--- src/rtl/pipelined_cla_addsub_if.sv ---
// rtl/pipelined_cla_addsub_if.sv - operand/result handshake bundle for pipelined_cla_addsub
//
// Purpose: carries the operand channel and the result channel of the
// pipelined CLA adder/subtractor as one bundle.
// Ports (signals):
//   in_valid, in_ready, a[WIDTH], b[WIDTH], cin, sub   operand channel
//   out_valid, out_ready, sum[WIDTH], cout, ovf, zero  result channel
// Modports:
//   master  producer of operands / consumer of results (testbench, upstream)
//   slave   the adder itself
interface pipelined_cla_addsub_if #(
  parameter int WIDTH = 32
);
  logic             in_valid;
  logic             in_ready;
  logic [WIDTH-1:0] a;
  logic [WIDTH-1:0] b;
  logic             cin;
  logic             sub;
  logic             out_valid;
  logic             out_ready;
  logic [WIDTH-1:0] sum;
  logic             cout;
  logic             ovf;
  logic             zero;

  modport master (
    output in_valid, a, b, cin, sub, out_ready,
    input  in_ready, out_valid, sum, cout, ovf, zero
  );

  modport slave (
    input  in_valid, a, b, cin, sub, out_ready,
    output in_ready, out_valid, sum, cout, ovf, zero
  );
endinterface

--- src/rtl/pipelined_cla_addsub.sv ---
// rtl/pipelined_cla_addsub.sv - pipelined carry-lookahead adder/subtractor with valid/ready
//
// Purpose: WIDTH-bit add (A+B+cin) or subtract (A-B). Operands are cut into
// BLOCK-bit lookahead groups; each of the L pipeline stages resolves
// GROUPS_PER_STAGE groups and registers its carry-out for the next stage.
// Result appears L edges after acceptance (L = WIDTH/(BLOCK*GROUPS_PER_STAGE)).
// Ports:
//   clk    rising-edge clock
//   rst_n  synchronous reset, active low; flushes every in-flight token
//   io     pipelined_cla_addsub_if.slave
//            in_valid/in_ready + a, b, cin, sub      operand channel
//            out_valid/out_ready + sum, cout, ovf, zero  result channel
module pipelined_cla_addsub #(
  parameter int WIDTH            = 32,
  parameter int BLOCK            = 4,
  parameter int GROUPS_PER_STAGE = 2
) (
  input logic                    clk,
  input logic                    rst_n,
  pipelined_cla_addsub_if.slave  io
);
  localparam int S  = BLOCK * GROUPS_PER_STAGE;
  localparam int L  = WIDTH / S;
  localparam int LM = (L > 1) ? L - 1 : 1;

  // Flattened lookahead: every carry c[i+1] is a sum of products of the
  // group's P/G terms and the group carry-in, with no dependence on c[i].
  function automatic logic [BLOCK:0] cla_group(
    input logic [BLOCK-1:0] p,
    input logic [BLOCK-1:0] g,
    input logic             c0
  );
    logic [BLOCK:0] c;
    logic           term;
    c    = '0;
    c[0] = c0;
    for (int i = 0; i < BLOCK; i++) begin
      term = c0;
      for (int j = 0; j <= i; j++) term = term & p[j];
      c[i+1] = term;
      for (int j = 0; j <= i; j++) begin
        term = g[j];
        for (int m = j + 1; m <= i; m++) term = term & p[m];
        c[i+1] = c[i+1] | term;
      end
    end
    return c;
  endfunction

  logic             advance;
  logic [WIDTH-1:0] b_eff;
  logic             c_eff;

  // Whole pipe moves as one; a stalled output freezes every stage.
  assign advance     = ~io.out_valid | io.out_ready;
  assign io.in_ready = ~rst_n | advance;

  // Subtraction is A + ~B + 1; cin only matters in add mode.
  assign b_eff = io.sub ? ~io.b : io.b;
  assign c_eff = io.sub | io.cin;

  // Per-stage token registers. pa/pb skew the operands still to be added,
  // ps holds the finished low sum bits, pc is the inter-stage carry.
  logic [WIDTH-1:0] pa [LM];
  logic [WIDTH-1:0] pb [LM];
  logic             pc [LM];
  logic [WIDTH-1:0] ps [L];
  logic             pv [L];
  logic             cout_q;
  logic             ovf_q;
  logic             zero_q;

  for (genvar k = 0; k < L; k++) begin : g_stage
    logic [WIDTH-1:0] src_a;
    logic [WIDTH-1:0] src_b;
    logic [WIDTH-1:0] src_s;
    logic             src_c;
    logic             src_v;
    logic [S:0]       c;
    logic [WIDTH-1:0] nxt_s;

    if (k == 0) begin : g_src
      assign src_a = io.a;
      assign src_b = b_eff;
      assign src_s = '0;
      assign src_c = c_eff;
      assign src_v = io.in_valid;
    end else begin : g_src
      assign src_a = pa[k-1];
      assign src_b = pb[k-1];
      assign src_s = ps[k-1];
      assign src_c = pc[k-1];
      assign src_v = pv[k-1];
    end

    // Group carry-out chains into the next group within the stage.
    always_comb begin
      c    = '0;
      c[0] = src_c;
      for (int gi = 0; gi < GROUPS_PER_STAGE; gi++) begin
        c[gi*BLOCK +: BLOCK+1] = cla_group(
          src_a[k*S + gi*BLOCK +: BLOCK] ^ src_b[k*S + gi*BLOCK +: BLOCK],
          src_a[k*S + gi*BLOCK +: BLOCK] & src_b[k*S + gi*BLOCK +: BLOCK],
          c[gi*BLOCK]);
      end
      nxt_s          = src_s;
      nxt_s[k*S +: S] = src_a[k*S +: S] ^ src_b[k*S +: S] ^ c[S-1:0];
    end

    // Payload only loads with a valid token, so bubbles never disturb it.
    always_ff @(posedge clk) begin
      if (!rst_n) begin
        pv[k] <= 1'b0;
        ps[k] <= '0;
      end else if (advance) begin
        pv[k] <= src_v;
        if (src_v) ps[k] <= nxt_s;
      end
    end

    if (k < L - 1) begin : g_mid
      always_ff @(posedge clk) begin
        if (!rst_n) begin
          pa[k] <= '0;
          pb[k] <= '0;
          pc[k] <= 1'b0;
        end else if (advance && src_v) begin
          pa[k] <= src_a;
          pb[k] <= src_b;
          pc[k] <= c[S];
        end
      end
    end else begin : g_last
      // c[S-1] is the carry into the MSB, c[S] the carry out of it.
      always_ff @(posedge clk) begin
        if (!rst_n) begin
          cout_q <= 1'b0;
          ovf_q  <= 1'b0;
          zero_q <= 1'b0;
        end else if (advance && src_v) begin
          cout_q <= c[S];
          ovf_q  <= c[S] ^ c[S-1];
          zero_q <= ~|nxt_s;
        end
      end
    end
  end

  assign io.out_valid = pv[L-1];
  assign io.sum       = ps[L-1];
  assign io.cout      = cout_q;
  assign io.ovf       = ovf_q;
  assign io.zero      = zero_q;
endmodule

--- src/flat_wrapper.sv ---
// flat-port wrapper written by rule: the top's interface ports become plain ports
module pipelined_cla_addsub_flat 
#(
  parameter int WIDTH            = 32,
  parameter int BLOCK            = 4,
  parameter int GROUPS_PER_STAGE = 2
)
  (clk, rst_n, io_in_valid, io_a, io_b, io_cin, io_sub, io_out_ready, io_in_ready, io_out_valid, io_sum, io_cout, io_ovf, io_zero);
  pipelined_cla_addsub_if #(.WIDTH(WIDTH)) io_i ();
  input logic clk;
  input logic rst_n;
  input wire logic [$bits(io_i.in_valid)-1:0] io_in_valid;
  input wire logic [$bits(io_i.a)-1:0] io_a;
  input wire logic [$bits(io_i.b)-1:0] io_b;
  input wire logic [$bits(io_i.cin)-1:0] io_cin;
  input wire logic [$bits(io_i.sub)-1:0] io_sub;
  input wire logic [$bits(io_i.out_ready)-1:0] io_out_ready;
  output wire logic [$bits(io_i.in_ready)-1:0] io_in_ready;
  output wire logic [$bits(io_i.out_valid)-1:0] io_out_valid;
  output wire logic [$bits(io_i.sum)-1:0] io_sum;
  output wire logic [$bits(io_i.cout)-1:0] io_cout;
  output wire logic [$bits(io_i.ovf)-1:0] io_ovf;
  output wire logic [$bits(io_i.zero)-1:0] io_zero;
  assign io_i.in_valid = io_in_valid;
  assign io_i.a = io_a;
  assign io_i.b = io_b;
  assign io_i.cin = io_cin;
  assign io_i.sub = io_sub;
  assign io_i.out_ready = io_out_ready;
  assign io_in_ready = io_i.in_ready;
  assign io_out_valid = io_i.out_valid;
  assign io_sum = io_i.sum;
  assign io_cout = io_i.cout;
  assign io_ovf = io_i.ovf;
  assign io_zero = io_i.zero;
  pipelined_cla_addsub #(.WIDTH(WIDTH), .BLOCK(BLOCK), .GROUPS_PER_STAGE(GROUPS_PER_STAGE)) u_core (.clk(clk), .rst_n(rst_n), .io(io_i));
endmodule
--- config.mk ---
export PLATFORM = asap7
export DESIGN_NAME = pipelined_cla_addsub_flat
export DESIGN_NICKNAME = d
export VERILOG_FILES = /design/src/rtl/pipelined_cla_addsub_if.sv /design/src/rtl/pipelined_cla_addsub.sv /design/src/flat_wrapper.sv
export SDC_FILE = /design/constraint.sdc
export NUM_CORES = 1
export LEC_CHECK = 0
export BUFFER_PORTS_ARGS = -buffer_cell BUFx2_ASAP7_75t_R
export CAP_MARGIN = 10
export CORE_ASPECT_RATIO = 1.4
export CORE_UTILIZATION = 60
export CORNER = BC
export CTS_BUF_LIST = BUFx8_ASAP7_75t_R
export CTS_CLUSTER_DIAMETER = 30
export DETAILED_ROUTE_END_ITERATION = 8
export MAX_ROUTING_LAYER = M5
export PLACE_DENSITY = 0.89
export SLEW_MARGIN = 40
export SYNTH_ARGS = -nofsm -noshare
export SYNTH_HDL_FRONTEND = slang
export SYNTH_SLANG_ARGS = --single-unit
--- constraint.sdc ---
# times in ps, capacitances in fF
create_clock -name clk -period 485 [get_ports clk]
set_input_delay 48.5 -clock clk [delete_from_list [all_inputs] [get_ports clk]]
set_output_delay 48.5 -clock clk [all_outputs]
set_load 1 [all_outputs]
==> metrics.cfg, run 1 <==
[synthesis]
synth_top_area_share_pct = 46.6
syn_nets = 940
syn_avg_cell_area_um2 = 0.138
synth_cell_types = 23
netlist_top_cells_area = DFFHQNx1 47%, OAI21x1 9.6%, OR3x1 7.3%
synthCells = 843
synth-seq-cells = 186
synth_warnings = 1
netlist_area_um2 = 116
yosys.area.top_type = DFFHQNx1
ys_seq_area_share_pct = 46.6

[critical_path]
crit_fanout = 2
worst-endpoint-required_ps = 526
r2r_end = u_core.io.zero
path_common_cell = FAx1
cp_cell_sequence = FAx1 > FAx1 > INVx1 > FAx1 > FAx1 > INVx1 > FAx1 > INVx1 > MAJx2 > MAJx2 > INVx1 > FAx1 > AND4x1 > AND5x1 > AND5x1 > OA21x2
start_kind = flop
timing.rr.start = u_core.pb[2][24]
crit_type = flop to flop
cp.arrival_ps = 450
slowest_stage = DFFHQNx1
crit_path_end_kind = flop
regToRegSetupSlack_ps = 76
critPathMaxStageDelay_ps = 45
r2r_cells = 16

[timing]
setup_tns_ps = 0
hold_viol_final = 0
worstMarginPinSlew_ps = 178
rsz0062_at_grt = false
whs_ps = 10.9
fin_skew_ps = 4.42
fin_crit_ps = 409
setup_violations = 0
fmax_mhz = 2440
finalMaxSlewViolations = 0
fin_crit_sh_pct = 84.4
relSlewSlack_pct = 44.4

[clocking]
cts_resized = 0
cts_buffer_depth = 2
cts_buffers = 17
cts_sinks = 186
cts_tree = built
htree_levels = 4
cts-root-buf = BUFx8
cts_setup_buffers = 0
cts_hold_buf = 0
cts.clk_slew.worst_paths_ps = 16
insertion_delay_ps = 49

[pwr]
clockPowerShare_pct = 32.9
power.switching_mw = 0.316
power.switching_fraction_pct = 26.5
leakage_nw = 84.2
intPower_mw = 0.876
comb_power_share_pct = 13.3
pwr-share-seq_pct = 53.8
ir_worst_vdd_v = 0.00296
power_density_nw_per_um2 = 9220
finalPower_mw = 1.19

[floorplanning]
die_w_um = 13.8
die_y_um = 18.5
io_pins = 107
core_um2 = 190
die_area_um2 = 254
rows = 60
initial_utilization_pct = 61.3

[routing]
avgRoutedWirePerCell_um = 1.77
wl_mm = 1.85
first_pass_iters = 4
ant_nets = 0
first_iter_violations = 251
drc = 0
vias_per_cell = 6.76
vias = 7064

[global_route]
grt_pass1_vias = 6692
gr-total-overflow = 0
grt_max_degree = 93
grt_usage_pct = 11.8
grt_pass1_wl_mm = 3.08

[layout]
layout-drive-gt1-share_pct = 26.4
diodes = 0
area_growth_pct = 11.1
final_common_cell = DFFHQNx1
fill_cells = 928
nNetsFinal = 1010
mostFrequentLayoutCells = 186 x DFFHQNx1, 122 x INVx1, 106 x BUFx2, 97 x OR3x1, 96 x OAI21x1

[place]
hpwl_mm = 1.32
place_congestion = 0.559
io_buffers = 106

[flow_run]
cap_violations = 0

[worst_hold_path]
min_to = u_core.pa[0][19]
hold_start = io_a[19]
min_path_cells = 2
hold_class = input pin to flop

[status]
outcome = finished, final reports clean

[cells by family after synthesis]
logic type | after synthesis | synth area share (%)
AO/OA/AOI/OAI | 188 | 17.4
XOR/XNOR | 43 | 5.93
adder cells (fa/ha/maj) | 35 | 5.64
buffers and inverters | 186 | 8.70
flip-flops | 186 | 46.6
AND/OR/NAND/NOR | 205 | 15.7
[cell type report]
type / instances / area (um2) / area share [%]
sequential: 186 / 54.2 / 42.0
multi-input combinational: 471 / 52.2 / 40.4
timing repair buffer: 113 / 9.27 / 7.18
inverter: 124 / 5.45 / 4.22
tap: 120 / 3.50 / 2.71
clock buffer: 17 / 2.97 / 2.30
clock inverter: 14 / 1.62 / 1.25
[state kept, by name, indices dropped and copies added, names as in the netlist]
signal,flops
u_core.ps,80
u_core.pb,48
u_core.pc,3
u_core.pv,4
u_core.io.ovf,1
u_core.io.zero,1
u_core.pa,48
u_core.io.cout,1
[stage by stage]
step | instances | utilization [%] | setup WS, ps | area, um2
6_report | 1045 | 68.1 | 75.6 | 129
2_1_floorplan | 843 | - | 88.1 | 116
3_3_place_gp | 1010 | 64.9 | 80.1 | 123
3_5_place_dp | 1012 | 65.3 | 72.5 | 124
5_1_grt | 1045 | 68.1 | 63.4 | 129
4_1_cts | 1043 | 67.7 | 75.9 | 129
[power by group through the flow]
stage | clock (mW) | combinational, mW | sequential, mW
6_report | 0.392 | 0.159 | 0.641
5_1_grt | 0.408 | 0.166 | 0.642
4_1_cts | 0.394 | 0.157 | 0.641
3_5_place_dp | 0 | 0.157 | 0.660
3_3_place_gp | 0 | 0.153 | 0.660
2_1_floorplan | 0 | 0.131 | 0.657
[synthesized netlist by cell type]
| cell | count |
|---|---|
| NOR2x1 | 3 |
| OR2x2 | 4 |
| INVx2 | 1 |
| XNOR2x2 | 24 |
| MAJx2 | 8 |
| AO21x1 | 55 |
| AND5x1 | 3 |
| OAI21x1 | 96 |
| NAND2x1 | 32 |
| AND4x1 | 6 |
| XOR2x2 | 19 |
| AND2x2 | 2 |
| BUFx2 | 51 |
| OA21x2 | 2 |
| AOI21x1 | 1 |
| BUFx3 | 11 |
| FAx1 | 27 |
| OR3x1 | 97 |
| OA211x2 | 34 |
| AND3x1 | 56 |
| DFFHQNx1 | 186 |
| NOR2x2 | 2 |
| INVx1 | 123 |
[per-layer routing]
layer / track usage, % / part of all wire, % / vias up / wire, um
M1: - / - / 2844 / -
M2: 21.6 / 41 / 3795 / 759
M3: 17.7 / 48 / 366 / 893
M4: 2.09 / 7.1 / 59 / 132
M5: 2.83 / 3.6 / 0 / 67
M6: - / 0 / 0 / 0
M7: - / 0 / - / 0
[worst max-delay path, delay by kind of cell, from the launching register on]
kind,cells,cell delay [ps]
simple gates,3,86
compound gates,1,17
buf+inv,4,51
fa+ha+maj,8,203
flops,1,45
[how the worst max path moves through the flow]
stage | to | cells after the start | start
after global placement | u_core.io.zero | 16 | u_core.pb[2][24]
after CTS | u_core.io.zero | 16 | u_core.pb[2][24]
after detailed placement | u_core.io.zero | 16 | u_core.pb[2][24]
after global routing | u_core.io.zero | 16 | u_core.pb[2][24]
final | u_core.io.zero | 16 | u_core.pb[2][24]
after floorplan | u_core.io.zero | 16 | u_core.pb[2][24]
Note: power is estimated with default switching activity, not from simulation.
==> run 2, diff against run 1 <==
--- a/config.mk
+++ b/config.mk
@@ -5,16 +5,17 @@
 export SDC_FILE = /design/constraint.sdc
 export NUM_CORES = 1
 export LEC_CHECK = 0
+export ABC_AREA = 1
 export BUFFER_PORTS_ARGS = -buffer_cell BUFx2_ASAP7_75t_R
 export CAP_MARGIN = 10
 export CORE_ASPECT_RATIO = 1.4
-export CORE_UTILIZATION = 60
+export CORE_UTILIZATION = 54
 export CORNER = BC
 export CTS_BUF_LIST = BUFx8_ASAP7_75t_R
 export CTS_CLUSTER_DIAMETER = 30
 export DETAILED_ROUTE_END_ITERATION = 8
 export MAX_ROUTING_LAYER = M5
-export PLACE_DENSITY = 0.89
+export PLACE_DENSITY = 0.85
 export SLEW_MARGIN = 40
 export SYNTH_ARGS = -nofsm -noshare
 export SYNTH_HDL_FRONTEND = slang
==> constraint.sdc (replaced) <==
# times in ps, capacitances in fF
create_clock -name clk -period 350 [get_ports clk]
set_input_delay 35 -clock clk [delete_from_list [all_inputs] [get_ports clk]]
set_output_delay 35 -clock clk [all_outputs]
set_load 1 [all_outputs]
==> metrics.cfg, run 2 <==
[pwr]
ir_worst_vdd_v = 0.00536  ; +81%
power_density_nw_per_um2 = 13300  ; +44%
leakage_nw = 75.0  ; -11%

[synthesis]
synth_top_area_share_pct = 49.2  ; +2.6 points
synth_warnings = 1  ; unchanged
synth.top_cells.by_count = 194 x INVx1, 186 x DFFHQNx1, 58 x AO22x2, 53 x AO22x1, 39 x OAI22x1
yosys.cell_count.top_type = INVx1
yosys.area.top_type = DFFHQNx1
synthCells = 738  ; -12%
syn_nets = 835  ; -11%
ys_seq_area_share_pct = 49.2  ; +2.6 points
synth_cell_types = 33  ; +43%
syn_avg_cell_area_um2 = 0.149  ; +8.3%
synth-seq-cells = 186  ; unchanged
netlist_area_um2 = 110  ; -5.2%
synthArstFlopShare_pct = 0  ; unchanged
netlist_top_cells_area = DFFHQNx1 49%, INVx1 7.7%, AO22x2 7.7%
synth_ff_type = DFFHQNx1

[timing]
relSlewSlack_pct = 57.3  ; +13 points
fin_crit_sh_pct = 94.6  ; +10 points
fin_skew_ps = 4.88  ; +0.457 ps
hold_viol_final = 0  ; unchanged
setup_tns_ps = 0  ; unchanged
whs_ps = 5.83  ; -5.08 ps
setup_violations = 0  ; unchanged
rsz0062_at_grt = false
fmax_mhz = 3020  ; +24%
fin_crit_ps = 331  ; -78.2 ps
finalMaxSlewViolations = 0  ; unchanged
worstMarginPinSlew_ps = 137  ; -41.3 ps

[layout]
fin_util_pct = 62.5  ; -5.6 points
diodes = 0  ; unchanged
final_common_cell = INVx1
area_growth_pct = 14.2
final_area_um2 = 126  ; -2.5%
largest_reg_flops = 80  ; unchanged
nNetsFinal = 948  ; -6.1%
layout-drive-gt1-share_pct = 33.3  ; +7.0 points
reg_top3 = u_core.ps (80), u_core.pa (48), u_core.pb (48)
mostFrequentLayoutCells = 194 x INVx1, 186 x DFFHQNx1, 130 x BUFx2, 58 x AO22x2, 53 x AO22x1
top_register = u_core.ps

[floorplanning]
core_um2 = 202  ; +6.2%
die_w_um = 14.1  ; +2.2%
die_area_um2 = 266  ; +4.6%
rows = 62  ; +3.3%
die_y_um = 18.9  ; +2.3%
io_pins = 107  ; unchanged
initial_utilization_pct = 54.7  ; -6.6 points

[place]
io_buffers = 106  ; unchanged
place_congestion = 0.583  ; +4.4%
placed_cell_area_um2 = 118  ; -4.6%
hpwl_mm = 1.30  ; -1.9%

[clocking]
cts_buffers = 17  ; unchanged
cts_resized = 0  ; unchanged
cts_tree = built
cts_setup_buffers = 0  ; unchanged
cts.clk_slew.worst_paths_ps = 15  ; about the same
insertion_delay_ps = 50  ; about the same
cts_sinks = 186  ; unchanged
cts_buffer_depth = 2  ; unchanged
cts-root-buf = BUFx8
htree_levels = 4  ; unchanged

[routing]
vias = 6289  ; -11%
wl_mm = 1.69  ; -9.0%
avgRoutedWirePerCell_um = 1.71  ; -3.8%
first_iter_violations = 126  ; -50%
first_pass_iters = 4  ; unchanged
vias_per_cell = 6.37  ; -5.8%
ant_nets = 0  ; unchanged
drc = 0  ; unchanged

[critical_path]
crit_fanout = 3  ; +1
start_kind = flop
worst-endpoint-required_ps = 390  ; -136 ps
crit_type = flop to flop
crit_path_end_kind = flop
cp.arrival_ps = 371  ; -79 ps

[flow_run]
cap_violations = 0  ; unchanged

[global_route]
grt_usage_pct = 10.4  ; -1.4 points
grt_pass1_vias = 6087  ; -9.0%
grt_max_degree = 58  ; -38%
grt_pass1_wl_mm = 2.79  ; -9.5%
gr-total-overflow = 0  ; unchanged

[worst_hold_path]
hold_class = input pin to flop

[status]
outcome = finished, final reports clean

-- run 2: per-stage QoR --
stage / std cells / setup slack [ps] / power (mW)
finish: 988 / 18.8 / 1.68
detailed placement: 932 / 15.6 / 1.09
global placement: 932 / 23.8 / 1.08
CTS: 987 / 16.4 / 1.68
floorplan: 738 / 7.16 / 1.06
global route: 988 / 3.74 / 1.71
-- run 2: metal layers --
layer / global-route usage, % / vias up / routed length (um)
M7: - / - / 0
M6: - / 0 / 0
M5: 3.22 / 0 / 73
M4: 1.81 / 63 / 108
M3: 15.7 / 277 / 824
M2: 18.4 / 3354 / 679
M1: - / 2595 / -
-- run 2: area by class of cell --
cell class / count / area (um2)
clock buffers: 19 / 3.32
clock inverters: 13 / 2.58
fillers: 928 / 75.7
inverters: 197 / 8.75
multi-input cells: 314 / 43.4
flip-flops and latches: 186 / 54.2
well taps: 124 / 3.62
repair buffers: 135 / 9.97
-- run 2: path summary, 6_finish.rpt --
kind	slack [ps]	start	endpoint	cells past startpoint
max	19	u_core.pb[2][24]	u_core.io.zero	15
min	6	io_in_valid	u_core.ps[0][5]	3
max reg2reg	19	u_core.pb[2][24]	u_core.io.zero	15
min reg2reg	34	u_core.pa[0][21]	u_core.pa[1][21]	1
-- run 2: logic make-up after synthesis --
group | Yosys count | synth area share [%]
buf+inv | 238 | 11.4
xor+xnor | 40 | 5.82
fa+ha+maj | 27 | 5.00
compound gates | 205 | 24.8
flops | 186 | 49.2
simple gates | 42 | 3.81
-- run 2: worst max-delay path: stages, from the launching register on --
cell,delay (ps)
DFFHQNx1,47
FAx1,30
FAx1,18
INVx1,14
FAx1,20
FAx1,20
INVx1,13
FAx1,25
OAI21x1,15
AOI21x1,20
FAx1,36
INVx1,11
OR3x1,23
NOR2x1,10
NAND3x1,8
OAI21x1,9
-- run 2: report_power, final --
part | switching [mW] | leakage [nW] | internal, mW | total, mW
registers | 0.0172 | 30.4 | 0.850 | 0.867
logic | 0.101 | 40.4 | 0.0966 | 0.197
clock network | 0.330 | 4.16 | 0.280 | 0.610
-- run 2: repair_timing --
item | CTS | global route
hold endpoints to repair | 23 | 1
setup endpoints to repair | 0 | 0
hold buffers | 23 | 1
==> run 3, diff against run 2 <==
--- a/config.mk
+++ b/config.mk
@@ -14,6 +14,7 @@
 export CTS_BUF_LIST = BUFx8_ASAP7_75t_R
 export CTS_CLUSTER_DIAMETER = 30
 export DETAILED_ROUTE_END_ITERATION = 8
+export GPL_TIMING_DRIVEN = 0
 export MAX_ROUTING_LAYER = M5
 export PLACE_DENSITY = 0.85
 export SLEW_MARGIN = 40
==> metrics.cfg, run 3 (synthesized netlist as in run 2, its figures left out) <==
[status]
outcome = finished, final reports clean

[routing]
first_pass_iters = 4  ; unchanged
m4WireLength_um = 122  ; +13%
m2_length_um = 683  ; +0.59%
wl_mm = 1.88  ; +12%
m3WireLength_um = 993  ; +21%
vias_per_cell = 6.34  ; -0.38%
avgRoutedWirePerCell_um = 1.84  ; +7.8%
highest_layer = M5
ant_nets = 0  ; unchanged
first_iter_violations = 95  ; -25%
vias = 6487  ; +3.1%
drc = 0  ; unchanged

[place]
placed_cell_area_um2 = 122  ; +2.7%
io_buffers = 105  ; -0.94%
place_congestion = 0.592  ; +1.5%
hpwl_mm = 1.51  ; +17%

[critical_path]
r2r_cells = 15  ; unchanged
start_kind = flop
timing.rr.start = u_core.pb[2][24]
r2r_end = u_core.io.zero
worst-endpoint-required_ps = 390  ; about the same
crit_fanout = 3  ; unchanged
regToRegSetupSlack_ps = 17  ; -2 ps
crit_type = flop to flop
crit_path_end_kind = flop
cp.arrival_ps = 373  ; +2 ps

[clocking]
cts_buffer_depth = 2  ; unchanged
cts_tree = built
insertion_delay_ps = 51  ; about the same
htree_levels = 4  ; unchanged
cts_buffers = 17  ; unchanged
cts.clk_slew.worst_paths_ps = 16  ; about the same
cts-root-buf = BUFx8
cts_sinks = 186  ; unchanged

[pwr]
power_density_nw_per_um2 = 13000  ; -2.0%
leakage_nw = 77.5  ; +3.4%
ir_worst_vdd_v = 0.00462  ; -14%

[floorplanning]
die_w_um = 14.1  ; unchanged
rows = 62  ; unchanged
core_um2 = 202  ; unchanged
die_y_um = 18.9  ; unchanged
initial_utilization_pct = 54.7  ; unchanged
die_area_um2 = 266  ; unchanged
io_pins = 107  ; unchanged

[global_route]
grt_pass1_vias = 6389  ; +5.0%
gr-total-overflow = 0  ; unchanged
grt_usage_pct = 11.7  ; +1.3 points
grt_pass1_wl_mm = 3.07  ; +10%
grt_max_degree = 19  ; -67%

[timing]
worstMarginPinSlew_ps = 67.9  ; -68.8 ps
finalMaxSlewViolations = 0  ; unchanged
fmax_mhz = 3000  ; -0.61%
fin_crit_ps = 333  ; +2.02 ps
setup_tns_ps = 0  ; unchanged
rsz0062_at_grt = false
setup_violations = 0  ; unchanged
fin_skew_ps = 5.17  ; +0.294 ps
fin_crit_sh_pct = 95.2  ; +0.58 points
hold_viol_final = 0  ; unchanged
relSlewSlack_pct = 78.8  ; +22 points

[layout]
final_area_um2 = 129  ; +2.4%
nNetsFinal = 984  ; +3.8%
area_growth_pct = 16.9
final_common_cell = INVx1
top_register = u_core.ps
mostFrequentLayoutCells = 194 x INVx1, 186 x DFFHQNx1, 155 x BUFx2, 58 x AO22x2, 53 x AO22x1
layout-drive-gt1-share_pct = 35.9  ; +2.6 points
reg_top3 = u_core.ps (80), u_core.pa (48), u_core.pb (48)
diodes = 0  ; unchanged
largest_reg_flops = 80  ; unchanged

[flow_run]
cap_violations = 0  ; unchanged

[worst_hold_path]
hold_class = input pin to flop
min_to = u_core.ps[0][5]
hold_start = io_in_valid
min_path_cells = 3  ; unchanged

-- run 3: cell types whose count changed in the layout (fill, tap and decap cells not counted), sizes merged --
cell / before / now
INV: 205 / 206
BUF: 154 / 189
CKINVDC: 5 / 4
-- run 3: final cells by class --
class	instances	area (um2)
plain buffers	41	3.82
clock buffers	18	3.15
clock inverters	13	2.38
fillers	906	72.7
inverters	197	8.75
multi-input cells	314	43.4
flip-flops and latches	186	54.2
well taps	124	3.62
repair buffers	130	9.49
-- run 3: per-stage QoR --
stage          util (%)  setup WS, ps  cells  hold WS (ps)  power [mW]
4_1_cts            63.8          4.25   1020         0.117        1.68
5_1_grt            63.9         0.309   1023          3.92        1.72
3_3_place_gp       60.3         -14.1    967          35.7        1.10
6_report           63.9          16.8   1023          6.02        1.68
2_1_floorplan         -          7.16    738          35.1        1.06
3_5_place_dp       60.3         -15.9    967          36.3        1.10
-- run 3: worst max-delay path by stage --
stage	cells after the start	end	slack (ps)	start
5_1_grt	15	u_core.io.zero	0.3	u_core.pb[2][24]
2_1_floorplan	16	u_core.ps[0][7]	7	io_sub
3_3_place_gp	16	u_core.ps[0][7]	-14	io_sub
4_1_cts	15	u_core.io.zero	4	u_core.pb[2][24]
3_5_place_dp	16	u_core.ps[0][7]	-16	io_sub
6_report	15	u_core.io.zero	17	u_core.pb[2][24]
-- run 3: power by group --
group / internal (mW) / leakage, nW / total [mW] / switching, mW
registers: 0.850 / 30.4 / 0.868 / 0.0176
logic: 0.107 / 43.0 / 0.213 / 0.107
clock network: 0.268 / 4.07 / 0.598 / 0.330
-- run 3: layer usage --
layer	vias to the layer above	global-route usage [%]
M1	2665	-
M2	3480	18.6
M3	280	19.4
M4	62	2.11
M5	0	3.26
M6	0	-
M7	-	-
-- run 3: timing repair --
action                     in CTS  in global routing
setup endpoints to repair       0                  1
hold buffers                   22                  2
hold endpoints to repair       22                  2
gates resized for setup         0                  0
setup buffers                   0                  1
-- run 3: worst max-delay path, cell delays in order (launching register included) --
cell and delay (ps):
DFFHQNx1 47, FAx1 30, FAx1 17, INVx1 14, FAx1 20, FAx1 20, INVx1 12, FAx1 25
OAI21x1 15, AOI21x1 21, FAx1 37, INVx1 12, OR3x1 23, NOR2x1 11, NAND3x1 9, OAI21x1 9
